**src/rtl/alarm_pkg.sv**
```systemverilog
// Shared widths, FSM state encoding and time payload for the alarm trigger path.
package alarm_pkg;

  localparam int unsigned HOURS_W = 5;
  localparam int unsigned MIN_W   = 6;
  localparam int unsigned SEC_W   = 6;

  typedef enum logic [1:0] {
    ST_IDLE    = 2'd0,
    ST_RINGING = 2'd1,
    ST_SNOOZE  = 2'd2
  } state_t;

  typedef struct packed {
    logic [HOURS_W-1:0] hours;
    logic [MIN_W-1:0]   minutes;
  } hhmm_t;

endpackage

```
**src/rtl/alarm_time_adder.sv**
```systemverilog
// Combinational hh:mm + ADD_MIN minutes with mod-60 minute and mod-24 hour wrap.
module alarm_time_adder
  import alarm_pkg::*;
#(
  parameter int unsigned ADD_MIN = 9
) (
  input  logic [HOURS_W-1:0] hours,
  input  logic [MIN_W-1:0]   minutes,
  output logic [HOURS_W-1:0] sum_hours_c,
  output logic [MIN_W-1:0]   sum_minutes_c
);

  localparam int unsigned SUM_W = 7;

  logic [SUM_W-1:0] min_sum;

  always_comb begin
    min_sum       = SUM_W'(minutes) + SUM_W'(ADD_MIN);
    sum_hours_c   = hours;
    sum_minutes_c = MIN_W'(min_sum);
    if (min_sum >= SUM_W'(60)) begin
      sum_minutes_c = MIN_W'(min_sum - SUM_W'(60));
      sum_hours_c   = (hours == HOURS_W'(23)) ? '0 : HOURS_W'(hours + HOURS_W'(1));
    end
  end

endmodule

```
**src/rtl/alarm_trigger_ctrl.sv**
```systemverilog
// Alarm ring/snooze/stop sequencer driving the buzzer from alarm vs clock time.
// Optional BUZZER_PULSE_EN: beep pattern (toggle per second) instead of steady tone.
module alarm_trigger_ctrl
  import alarm_pkg::*;
#(
  parameter int unsigned SNOOZE_MIN       = 9,
  parameter int unsigned RING_TIMEOUT_SEC = 60,
  parameter int unsigned MAX_SNOOZES      = 3
) (
  input  logic               sys_clk,
  input  logic               rst_n,
  input  logic               alarm_enable,
  input  logic [HOURS_W-1:0] alarm_hours,
  input  logic [MIN_W-1:0]   alarm_minutes,
  input  logic [HOURS_W-1:0] time_hours,
  input  logic [MIN_W-1:0]   time_minutes,
  input  logic [SEC_W-1:0]   time_seconds,
  input  logic               sec_tick,
  input  logic               snooze_btn,
  input  logic               stop_btn,
  output logic               buzzer_out,
  output logic               alarm_active,
  output logic               snooze_active,
  output logic [2:0]         snooze_count
);

  localparam int unsigned RING_W = 8;
  localparam int unsigned CNT_W  = 3;

  state_t             state, state_nxt;
  logic [RING_W-1:0]  ring_sec, ring_sec_nxt;
  logic [CNT_W-1:0]   count_nxt;
  hhmm_t              snooze_tgt, snooze_tgt_nxt;
  logic [HOURS_W-1:0] tgt_hours_c;
  logic [MIN_W-1:0]   tgt_minutes_c;
  logic               buzzer_nxt;
  logic               top_of_min, match_alarm, match_snooze, timeout;

  alarm_time_adder #(
    .ADD_MIN (SNOOZE_MIN)
  ) u_snooze_add (
    .hours         (time_hours),
    .minutes       (time_minutes),
    .sum_hours_c   (tgt_hours_c),
    .sum_minutes_c (tgt_minutes_c)
  );

  // Second-0 qualification makes each match fire at most once per minute.
  assign top_of_min   = sec_tick & (time_seconds == '0);
  assign match_alarm  = top_of_min & (time_hours == alarm_hours)
                        & (time_minutes == alarm_minutes);
  assign match_snooze = top_of_min & (time_hours == snooze_tgt.hours)
                        & (time_minutes == snooze_tgt.minutes);
  assign timeout      = sec_tick & (ring_sec == RING_W'(RING_TIMEOUT_SEC - 1));

  always_ff @(posedge sys_clk) begin
    if (!rst_n) begin
      state         <= ST_IDLE;
      ring_sec      <= '0;
      snooze_tgt    <= '0;
      snooze_count  <= '0;
      buzzer_out    <= 1'b0;
      alarm_active  <= 1'b0;
      snooze_active <= 1'b0;
    end else begin
      state         <= state_nxt;
      ring_sec      <= ring_sec_nxt;
      snooze_tgt    <= snooze_tgt_nxt;
      snooze_count  <= count_nxt;
      buzzer_out    <= buzzer_nxt;
      alarm_active  <= (state_nxt == ST_RINGING);
      snooze_active <= (state_nxt == ST_SNOOZE);
    end
  end

  // Priority: !alarm_enable > stop_btn > timeout > snooze_btn > match.
  always_comb begin
    state_nxt      = state;
    ring_sec_nxt   = ring_sec;
    count_nxt      = snooze_count;
    snooze_tgt_nxt = snooze_tgt;
    buzzer_nxt     = 1'b0;

    if (!alarm_enable) begin
      state_nxt = ST_IDLE;
      count_nxt = '0;
    end else begin
      case (state)
        ST_IDLE: begin
          if (match_alarm) begin
            state_nxt    = ST_RINGING;
            ring_sec_nxt = '0;
          end
        end
        ST_RINGING: begin
          if (stop_btn || timeout) begin
            state_nxt = ST_IDLE;
            count_nxt = '0;
          end else begin
            if (sec_tick) ring_sec_nxt = RING_W'(ring_sec + RING_W'(1));
            if (snooze_btn && (snooze_count < CNT_W'(MAX_SNOOZES))) begin
              state_nxt              = ST_SNOOZE;
              count_nxt              = CNT_W'(snooze_count + CNT_W'(1));
              snooze_tgt_nxt.hours   = tgt_hours_c;
              snooze_tgt_nxt.minutes = tgt_minutes_c;
            end
          end
        end
        ST_SNOOZE: begin
          if (stop_btn) begin
            state_nxt = ST_IDLE;
            count_nxt = '0;
          end else if (match_snooze) begin
            state_nxt    = ST_RINGING;
            ring_sec_nxt = '0;
          end
        end
        default: begin
          state_nxt = ST_IDLE;
          count_nxt = '0;
        end
      endcase
    end

`ifdef BUZZER_PULSE_EN
    // Beep starts on at ring entry, then flips every second while ringing.
    if (state_nxt == ST_RINGING) begin
      if (state != ST_RINGING) buzzer_nxt = 1'b1;
      else if (sec_tick)       buzzer_nxt = ~buzzer_out;
      else                     buzzer_nxt = buzzer_out;
    end
`else
    buzzer_nxt = (state_nxt == ST_RINGING);
`endif
  end

endmodule

```
**config.mk**
```make
export PLATFORM = ihp-sg13g2
export DESIGN_NAME = alarm_trigger_ctrl
export DESIGN_NICKNAME = d
export VERILOG_FILES = /design/src/rtl/alarm_pkg.sv /design/src/rtl/alarm_time_adder.sv /design/src/rtl/alarm_trigger_ctrl.sv
export SDC_FILE = /design/constraint.sdc
export NUM_CORES = 1
export LEC_CHECK = 0
export BUFFER_PORTS_ARGS = -buffer_cell sg13g2_buf_4
export CORE_MARGIN = 20
export CORE_UTILIZATION = 56
export CTS_CLUSTER_DIAMETER = 150
export DETAILED_ROUTE_END_ITERATION = 10
export PLACE_DENSITY_LB_ADDON = 0.25
export SLEW_MARGIN = 20
export SYNTH_ARGS = -nofsm -noshare
export SYNTH_HDL_FRONTEND = slang
export SYNTH_SLANG_ARGS = --single-unit
```
**constraint.sdc**
```tcl
create_clock -name sys_clk -period 1.33 [get_ports sys_clk]
set_clock_uncertainty 0.15 [all_clocks]
set_input_delay 0.133 -clock sys_clk [delete_from_list [all_inputs] [get_ports sys_clk]]
set_output_delay 0.133 -clock sys_clk [all_outputs]
set_load 0.01 [all_outputs]
```
==> impl_metrics.csv, run 1 <==
group,metric,value,unit
status,outcome,"complete, no violations",
final_layout,layout_commonest_cell,"buf_4",
place,hpwl,6.10,mm
power,p_leak,91.4,nW
floorplan,die_area,0.0135,mm2
power,power.density,323,mW/mm2
global_route,grt_pass1_wl,11.6,mm
floorplan,initial_utilization,59.5,%
clocking,clock_sinks,24,
final_layout,nets,370,
worst_setup_path,cp.arrival,1.22,ns
floorplan,rows,19,
route,vias_per_cell,5.94,
final_layout,layout-drive-gt1-share,21.6,%
power,p_int,1.20,mW
global_route,antenna_found_initial,0,
worst_setup_path,path_class,"flop to flop",
power,p_sw_share,16.7,%
route,drt_pass1_iterations,4,
route,drt-wirelength-per-cell,22.3,um
power,p_comb_share,12.4,%
global_route,grt_overflow,0,
power,power_frac_clock,20.2,%
clocking,path_clk_slew,0.05,ns
worst_setup_path,cpPeakStageDelay,0.25,ns
sta,setup_viol,0,
global_route,grt_max_degree,9,
worst_setup_path,slowest_stage,"nor3_2",
final_layout,final_core_util,82.0,%
clocking,ctsLongestPathBuffers,2,
clocking,cts_max_level,2,
logic_synthesis,ys_ff_latch,24,
logic_synthesis,synthesis.area,0.00324,mm2
global_route,grt_pass1_vias,1899,
worst_setup_path,crit_family,"buffers and inverters",
floorplan,die_w,116,um
route,vias,1985,
worst_setup_path,end_kind,"flop",
sta,worst_slack,0.00941,ns
worst_setup_path,startpoint_type,"flop",
logic_synthesis,synth.distinct_cells,31,
sta,max_freq,757,MHz
power,seq_power_share,67.5,%
route,drc_errors,0,
sta,slew_headroom,89.8,%
sta,finalHoldWorstSlack,0.0232,ns
worst_setup_path,cp.required,1.23,ns
place,pre_cts_ws,-0.00994,ns
final_layout,stdcell_count,334,
floorplan,tap_cells,0,
place,place_area,0.00418,mm2
worst_setup_path,path_cells,"buf_1, inv_1, nor3_2, buf_1, nand2_1, a221oi_1",
final_layout,area_growth,37.7,%
sta,finalHoldViolations,0,
sta,rsz0062_at_grt,"yes",
sta,drv_fanout,0,
final_layout,diodes,0,
clocking,cts_tree,"built",
logic_synthesis,synth_area_per_cell,14.3,um2
sta,timing.final.crit_share,99.3,%
power,power.switching,240,uW
final_layout,postLayoutCellArea,0.00447,mm2
clocking,numCtsBuffers,5,
final_layout,layout_common_cells,"buf_4 (44), buf_1 (35), a21oi_1 (27), xor2_1 (24), tiehi (24)",
floorplan,die_height,116,um
sta,worst_pin_slew,0.255,ns
route,wl,7.44,mm
route,drtIter0Drc,108,
clocking,clock_latency,0.19,ns
logic_synthesis,ys_seq_area_share,36.3,%
place,place_inst,320,
floorplan,core,0.00545,mm2
sta,period_minus_slack,1.32,ns
logic_synthesis,yosys_warnings,1,
place,place_congestion,0.543,
min_path,hp-class,"input pin to flop",
place,portBuffers,39,
sta,slew_violations,0,
run,timing.max_cap.violations,0,
worst_setup_path,crit_top_cell,"buf_1",
floorplan,ios,40,
logic_synthesis,syn_inst,226,
worst_setup_path,critical_path_peak_fanout,8,
route,postRouteAntennaNets,0,
worst_setup_path,critPathBufInv,3,
power,ir_drop,0.00535,V
global_route,grtUsageTotal,7.49,%
clocking,cts-root-buf,"buf_4",
==> Yosys cell counts (all sizes together) <==
master / count / area (um2)
a21oi: 28 / 254
nand2: 17 / 123
or3: 2 / 25.4
xor2: 24 / 348
nor3: 10 / 98.0
nor2b: 6 / 54.4
nand4: 9 / 98.0
or2: 1 / 9.07
nand3b: 1 / 12.7
a21o: 1 / 12.7
o21ai: 9 / 81.6
a22oi: 1 / 10.8
nor2: 14 / 102
and3: 3 / 38.1
inv: 14 / 76.2
a221oi: 9 / 131
and4: 2 / 29.0
mux2: 2 / 36.3
nor4: 13 / 152
tiehi: 1 / 7.26
and2: 5 / 45.4
xnor2: 4 / 58.1
buf: 9 / 109
dfrbpq: 24 / 1180
nand2b: 9 / 81.6
nand3: 8 / 72.6
==> worst reg2reg max path: cells and delay by family, from the launching register on <==
family	cells	stage delay [ns]
AOI/OAI and AO/OA	1	0.15
buffers and inverters	3	0.39
DFF	1	0.19
and+or+nand+nor	2	0.30
==> metal layers <==
metal	GRT usage, %	share of wire (%)	wire [um]
Metal5	0	0	0
Metal4	0	6.6	488
Metal3	10.4	39	2870
Metal2	20.9	55	4080
==> sequential cells by signal, summed over array words and instances (netlist names) <==
name,flops
snooze_tgt,11
ring_sec,8
snooze_count,3
alarm_active,1
snooze_active,1
==> path summary, 6_finish.rpt <==
path / startpoint / to / slack (ns) / depth (start not counted)
hold / removal: alarm_enable / alarm_active$_SDFF_PN0_ / 0.02 / 3
setup reg to reg: alarm_active$_SDFF_PN0_ / ring_sec[3]$_SDFFE_PN0P_ / 0.009 / 6
hold reg to reg: snooze_count[2]$_SDFFE_PN0P_ / snooze_count[2]$_SDFFE_PN0P_ / 0.16 / 2
setup / recovery: alarm_active$_SDFF_PN0_ / ring_sec[3]$_SDFFE_PN0P_ / 0.009 / 6
==> power groups by stage <==
| stage | Sequential [mW] | Combinational [mW] | Clock (mW) |
|---|---|---|---|
| 2_1_floorplan | 0.986 | 0.0836 | 0 |
| 3_3_place_gp | 0.986 | 0.164 | 0 |
| 3_5_place_dp | 0.986 | 0.167 | 0 |
| 4_1_cts | 0.972 | 0.170 | 0.300 |
| 5_1_grt | 0.972 | 0.192 | 0.327 |
| 6_report | 0.973 | 0.179 | 0.291 |
==> per-stage QoR <==
| stage | total power, mW | setup TNS (ns) |
|---|---|---|
| 3_3_place_gp | 1.15 | 0 |
| 3_5_place_dp | 1.15 | -0.0201 |
| 6_report | 1.44 | 0 |
| 5_1_grt | 1.49 | -0.424 |
| 4_1_cts | 1.44 | 0 |
| 2_1_floorplan | 1.07 | 0 |
==> area by class of cell <==
| class | count | area (um2) |
|---|---|---|
| Multi-Input combinational cell | 178 | 1940 |
| Sequential cell | 24 | 1180 |
| Timing Repair Buffer | 89 | 1020 |
| Tie cell | 24 | 174 |
| Clock buffer | 5 | 72.6 |
| Fill cell | 235 | 982 |
| Inverter | 14 | 76.2 |
==> cells by family (layout without fill, tap and decap cells) <==
| kind of cell | Yosys count | count (layout) | synth area share (%) |
|---|---|---|---|
| xor+xnor | 28 | 28 | 12.5 |
| flops | 24 | 24 | 36.3 |
| simple gates | 100 | 100 | 29.0 |
| mux | 2 | 2 | 1.12 |
| other cells | 1 | 24 | 0.224 |
| buf+inv | 23 | 108 | 5.71 |
| compound gates | 48 | 48 | 15.1 |
==> what timing repair did <==
item                                    4_1_cts  5_1_grt
resized for setup                             2       18
hold endpoints to repair                      2        0
hold buffers                                  1        0
pin swaps                                     3       11
setup buffers                                 0        8
endpoints found under the setup margin        6       21
(Power assumes the default switching activity.)
==> run 2, diff against run 1 <==
CORE_UTILIZATION = 55   (was 56)
==> impl_metrics.csv, run 2 (synthesized netlist as in run 1, its figures left out) <==
group,metric,value,unit
sta,slew_violations,0,
clocking,path_clk_slew,0.04,ns
global_route,antenna_found_initial,0,
clocking,numCtsBuffers,5,
floorplan,initial_utilization,59.2,%
worst_setup_path,critical_path_peak_fanout,7,
sta,slew_headroom,89.2,%
place,hpwl,5.88,mm
clocking,cts_max_level,2,
floorplan,die_height,117,um
final_layout,diodes,0,
power,ir_drop,0.00517,V
route,wl,8.05,mm
sta,drv_fanout,0,
final_layout,reg_top3,"snooze_tgt x11, ring_sec x8, snooze_count x3",
global_route,grtUsageTotal,7.65,%
route,drt-wirelength-per-cell,23.5,um
global_route,grt_overflow,0,
route,drc_errors,0,
final_layout,layout_common_cells,"buf_1 (52), buf_4 (45), a21oi_1 (26), xor2_1 (24), tiehi (24)",
floorplan,core,0.00548,mm2
final_layout,largest_reg_flops,11,
sta,period_minus_slack,1.38,ns
place,pre_cts_ws,-0.0194,ns
floorplan,die_area,0.0136,mm2
route,vias_per_cell,5.95,
clocking,clock_latency,0.19,ns
clocking,ctsLongestPathBuffers,2,
power,power.density,319,mW/mm2
sta,worst_slack,-0.0548,ns
worst_setup_path,cp.required,1.24,ns
route,drt_pass1_iterations,4,
worst_setup_path,path_class,"flop to flop",
worst_setup_path,end_kind,"flop",
sta,worst_pin_slew,0.271,ns
route,drtIter0Drc,118,
worst_setup_path,cp.arrival,1.30,ns
final_layout,area_growth,40.2,%
sta,rsz0062_at_grt,"yes",
final_layout,layout_commonest_cell,"buf_1",
status,violations,"negative setup slack",
min_path,hp-class,"input pin to flop",
place,portBuffers,39,
floorplan,rows,19,
final_layout,nets,379,
sta,max_freq,722,MHz
global_route,grt_max_degree,9,
sta,finalHoldWorstSlack,0.0233,ns
floorplan,die_w,117,um
final_layout,layout-drive-gt1-share,22.4,%
run,timing.max_cap.violations,0,
final_layout,largest_register,"snooze_tgt",
floorplan,ios,40,
route,postRouteAntennaNets,0,
global_route,grt_pass1_vias,1991,
clocking,cts_tree,"built",
global_route,grt_pass1_wl,12.0,mm
worst_setup_path,startpoint_type,"flop",
status,outcome,"complete, but fails checks",
sta,timing.final.crit_share,104,%
sta,setup_viol,9,
clocking,clock_sinks,24,
sta,finalHoldViolations,0,
route,vias,2042,
place,place_congestion,0.536,
clocking,hold_buffers,0,
power,p_leak,87.8,nW
clocking,cts-root-buf,"buf_4",
floorplan,tap_cells,0,
-- run 2: final timing paths --
check / slack, ns / start / depth (start not counted) / to
worst min-delay path: 0.02 / alarm_enable / 3 / alarm_active$_SDFF_PN0_
worst max register to register: -0.05 / ring_sec[4]$_SDFFE_PN0P_ / 7 / snooze_tgt[6]$_SDFFE_PN0P_
worst min register to register: 0.16 / snooze_count[2]$_SDFFE_PN0P_ / 2 / snooze_count[2]$_SDFFE_PN0P_
worst max-delay path: -0.05 / ring_sec[4]$_SDFFE_PN0P_ / 7 / snooze_tgt[6]$_SDFFE_PN0P_
-- run 2: area by class of cell --
class,instances,area [um2]
multi-input combinational,178,1990
sequential,24,1190
timing repair buffer,98,1040
fill,228,934
tie,24,174
inverter,14,78.0
clock buffer,5,72.6
-- run 2: what timing repair did --
action / 4_1_cts / 5_1_grt
resized for setup: 1 / 28
setup buffers: 0 / 13
pin swaps: 3 / 21
setup endpoints to repair: 2 / 22
-- run 2: power breakdown --
group	internal (mW)	total, mW	switching (mW)
sequential	0.974	0.974	0.000000108
combinational	0.0911	0.182	0.0905
clock	0.139	0.294	0.156
-- run 2: routing by layer --
layer   wire length (um)  GRT usage [%]  part of all wire, %  up-vias
Metal4               402          0.207                  5.0        0
Metal1                 -              -                    -     1041
Metal3              3250           11.5                   40       81
Metal2              4400           20.0                   55      920
Metal5                 0              0                    0        -
-- run 2: metrics by stage --
| step | utilization (%) | instance area, um2 | power [mW] | cells | setup TNS, ns |
|---|---|---|---|---|---|
| floorplan | - | 3410 | 1.07 | 249 | 0 |
| global route | 83.0 | 4550 | 1.49 | 343 | -1.33 |
| global placement | 77.6 | 4250 | 1.15 | 328 | -0.00406 |
| finish | 83.0 | 4550 | 1.45 | 343 | -0.235 |
| CTS | 79.1 | 4330 | 1.44 | 333 | 0 |
| detailed placement | 77.6 | 4250 | 1.16 | 328 | -0.0227 |
-- run 2: worst max-delay path, cell delays in order, from the launching register on --
cell and delay (ns):
dfrbpq_1 0.19, nand4_1 0.22, nor4_2 0.24, nor4_2 0.12, buf_1 0.09, buf_4 0.09
and2_1 0.08, nor3_2 0.07
==> run 3, diff against run 2 <==
CAP_MARGIN = 20   (was default)
clock period = 1.6 ns   (was 1.33 ns; I/O delays follow)
==> impl_metrics.csv, run 3 (synthesized netlist as in run 1, its figures left out) <==
group,metric,value,unit
sta,slew_violations,0,
worst_setup_path,cp.required,1.52,ns
clocking,ctsLongestPathBuffers,2,
floorplan,core,0.00548,mm2
global_route,grt_max_degree,9,
sta,finalHoldViolations,0,
power,total_power,1.19,mW
global_route,grt_overflow,0,
clocking,post_cts_resized,0,
floorplan,initial_utilization,59.2,%
status,outcome,"complete, no violations",
worst_setup_path,cp.arrival,1.41,ns
floorplan,die_height,117,um
worst_setup_path,end_kind,"flop",
route,drtIter0Drc,87,
final_layout,layout_common_cells,"buf_4 (46), a21oi_1 (28), xor2_1 (24), dfrbpq_1 (24), tiehi (24)",
floorplan,rows,19,
global_route,antenna_found_initial,0,
global_route,grt_pass1_wl,11.1,mm
global_route,grt_pass1_vias,1856,
final_layout,layout_commonest_cell,"buf_4",
sta,finalSetupTns,0,ns
place,hpwl,5.57,mm
place,pre_cts_ws,0.0945,ns
worst_setup_path,startpoint_type,"flop",
final_layout,largest_register,"snooze_tgt",
power,ir_drop,0.00346,V
worst_setup_path,crit_family,"simple AND/OR/NAND/NOR gates",
sta,timing.final.crit_share,93.4,%
worst_setup_path,setup.worst_path.start,"alarm_active$_SDFF_PN0_",
final_layout,reg_top3,"snooze_tgt x11, ring_sec x8, snooze_count x3",
clocking,path_clk_slew,0.04,ns
worst_setup_path,rrSetupSlack,0.11,ns
min_path,worstHoldStart,"alarm_enable",
worst_setup_path,r2r_end,"snooze_tgt[4]$_SDFFE_PN0P_",
floorplan,die_area,0.0136,mm2
sta,rsz0062_at_grt,"no",
clocking,clock_sinks,24,
final_layout,area_growth,25.7,%
floorplan,die_w,117,um
clocking,clock_latency,0.19,ns
sta,period_minus_slack,1.49,ns
route,drc_errors,0,
worst_setup_path,rr_worst_depth,7,
run,timing.max_cap.violations,0,
sta,max_freq,669,MHz
route,vias,1763,
route,drt_pass1_iterations,5,
clocking,cts-root-buf,"buf_4",
power,p_leak,107,nW
worst_setup_path,path_cells,"nor2b_1, nand2b_1, nor4_2, buf_4, buf_1, nand3_1, a21oi_1",
worst_setup_path,critical_path_peak_fanout,8,
worst_setup_path,critPathBufInv,2,
sta,worst_pin_slew,0.285,ns
worst_setup_path,cpPeakStageDelay,0.30,ns
worst_setup_path,cp-endpoint,"snooze_tgt[4]$_SDFFE_PN0P_",
clocking,cts_max_level,2,
sta,drv_fanout,0,
final_layout,layout-drive-gt1-share,15.9,%
floorplan,ios,40,
sta,worst_slack,0.106,ns
final_layout,largest_reg_flops,11,
route,drt-wirelength-per-cell,22.6,um
place,place_congestion,0.541,
global_route,grtUsageTotal,7.12,%
worst_setup_path,path_class,"flop to flop",
final_layout,nets,337,
sta,setup_viol,0,
min_path,hp-class,"input pin to flop",
route,vias_per_cell,5.86,
clocking,postCtsSetupBuffers,0,
clocking,cts_tree,"built",
power,power.density,291,mW/mm2
route,postRouteAntennaNets,0,
worst_setup_path,slowest_stage,"nor4_2",
worst_setup_path,crit_cells,7,
worst_setup_path,r2r-start,"alarm_active$_SDFF_PN0_",
sta,slew_headroom,88.6,%
sta,finalHoldWorstSlack,0.0512,ns
clocking,numCtsBuffers,5,
clocking,hold_buffers,0,
place,portBuffers,39,
route,wl,6.81,mm
final_layout,diodes,0,
floorplan,tap_cells,0,
[run 3: metal layers]
layer | global-route usage, % | wire, um
Metal2 | 18.9 | 3720
Metal3 | 10.6 | 2790
Metal4 | 0 | 299
Metal5 | 0 | 0
[run 3: per-stage QoR]
| stage | utilization [%] | cells | instance area, um2 |
|---|---|---|---|
| after floorplan | - | 249 | 3410 |
| after detailed placement | 72.8 | 294 | 3990 |
| after global routing | 74.4 | 301 | 4080 |
| final | 74.4 | 301 | 4080 |
| after CTS | 74.1 | 299 | 4060 |
| after global placement | 72.8 | 294 | 3990 |
[run 3: area by class of cell]
class                      instances  area (um2)
multi-input combinational        178        1870
fill                             272        1400
sequential                        24        1180
timing repair buffer              56         704
tie                               24         174
inverter                          14        76.2
clock buffer                       5        72.6
[run 3: power breakdown]
group          internal [mW]  switching, mW
registers              0.809   0.0000000727
clock network          0.115          0.128
logic                 0.0695         0.0659
total                  0.993          0.194
[run 3: worst min-delay path by stage]
| stage | endpoint | slack, ns | cells past startpoint |
|---|---|---|---|
| 2_1_floorplan | alarm_active$_SDFF_PN0_ | 0.13 | 2 |
| 3_3_place_gp | snooze_count[2]$_SDFFE_PN0P_ | 0.14 | 2 |
| 3_5_place_dp | snooze_count[2]$_SDFFE_PN0P_ | 0.14 | 2 |
| 4_1_cts | alarm_active$_SDFF_PN0_ | 0.04 | 3 |
| 5_1_grt | alarm_active$_SDFF_PN0_ | 0.06 | 3 |
| 6_report | alarm_active$_SDFF_PN0_ | 0.05 | 3 |
[run 3: worst min-delay path, delay by kind of cell]
kind | cells | cell delay [ns]
AND/OR/NAND/NOR | 1 | 0.08
buffers and inverters | 1 | 0.07
AO/OA/AOI/OAI | 1 | 0.05
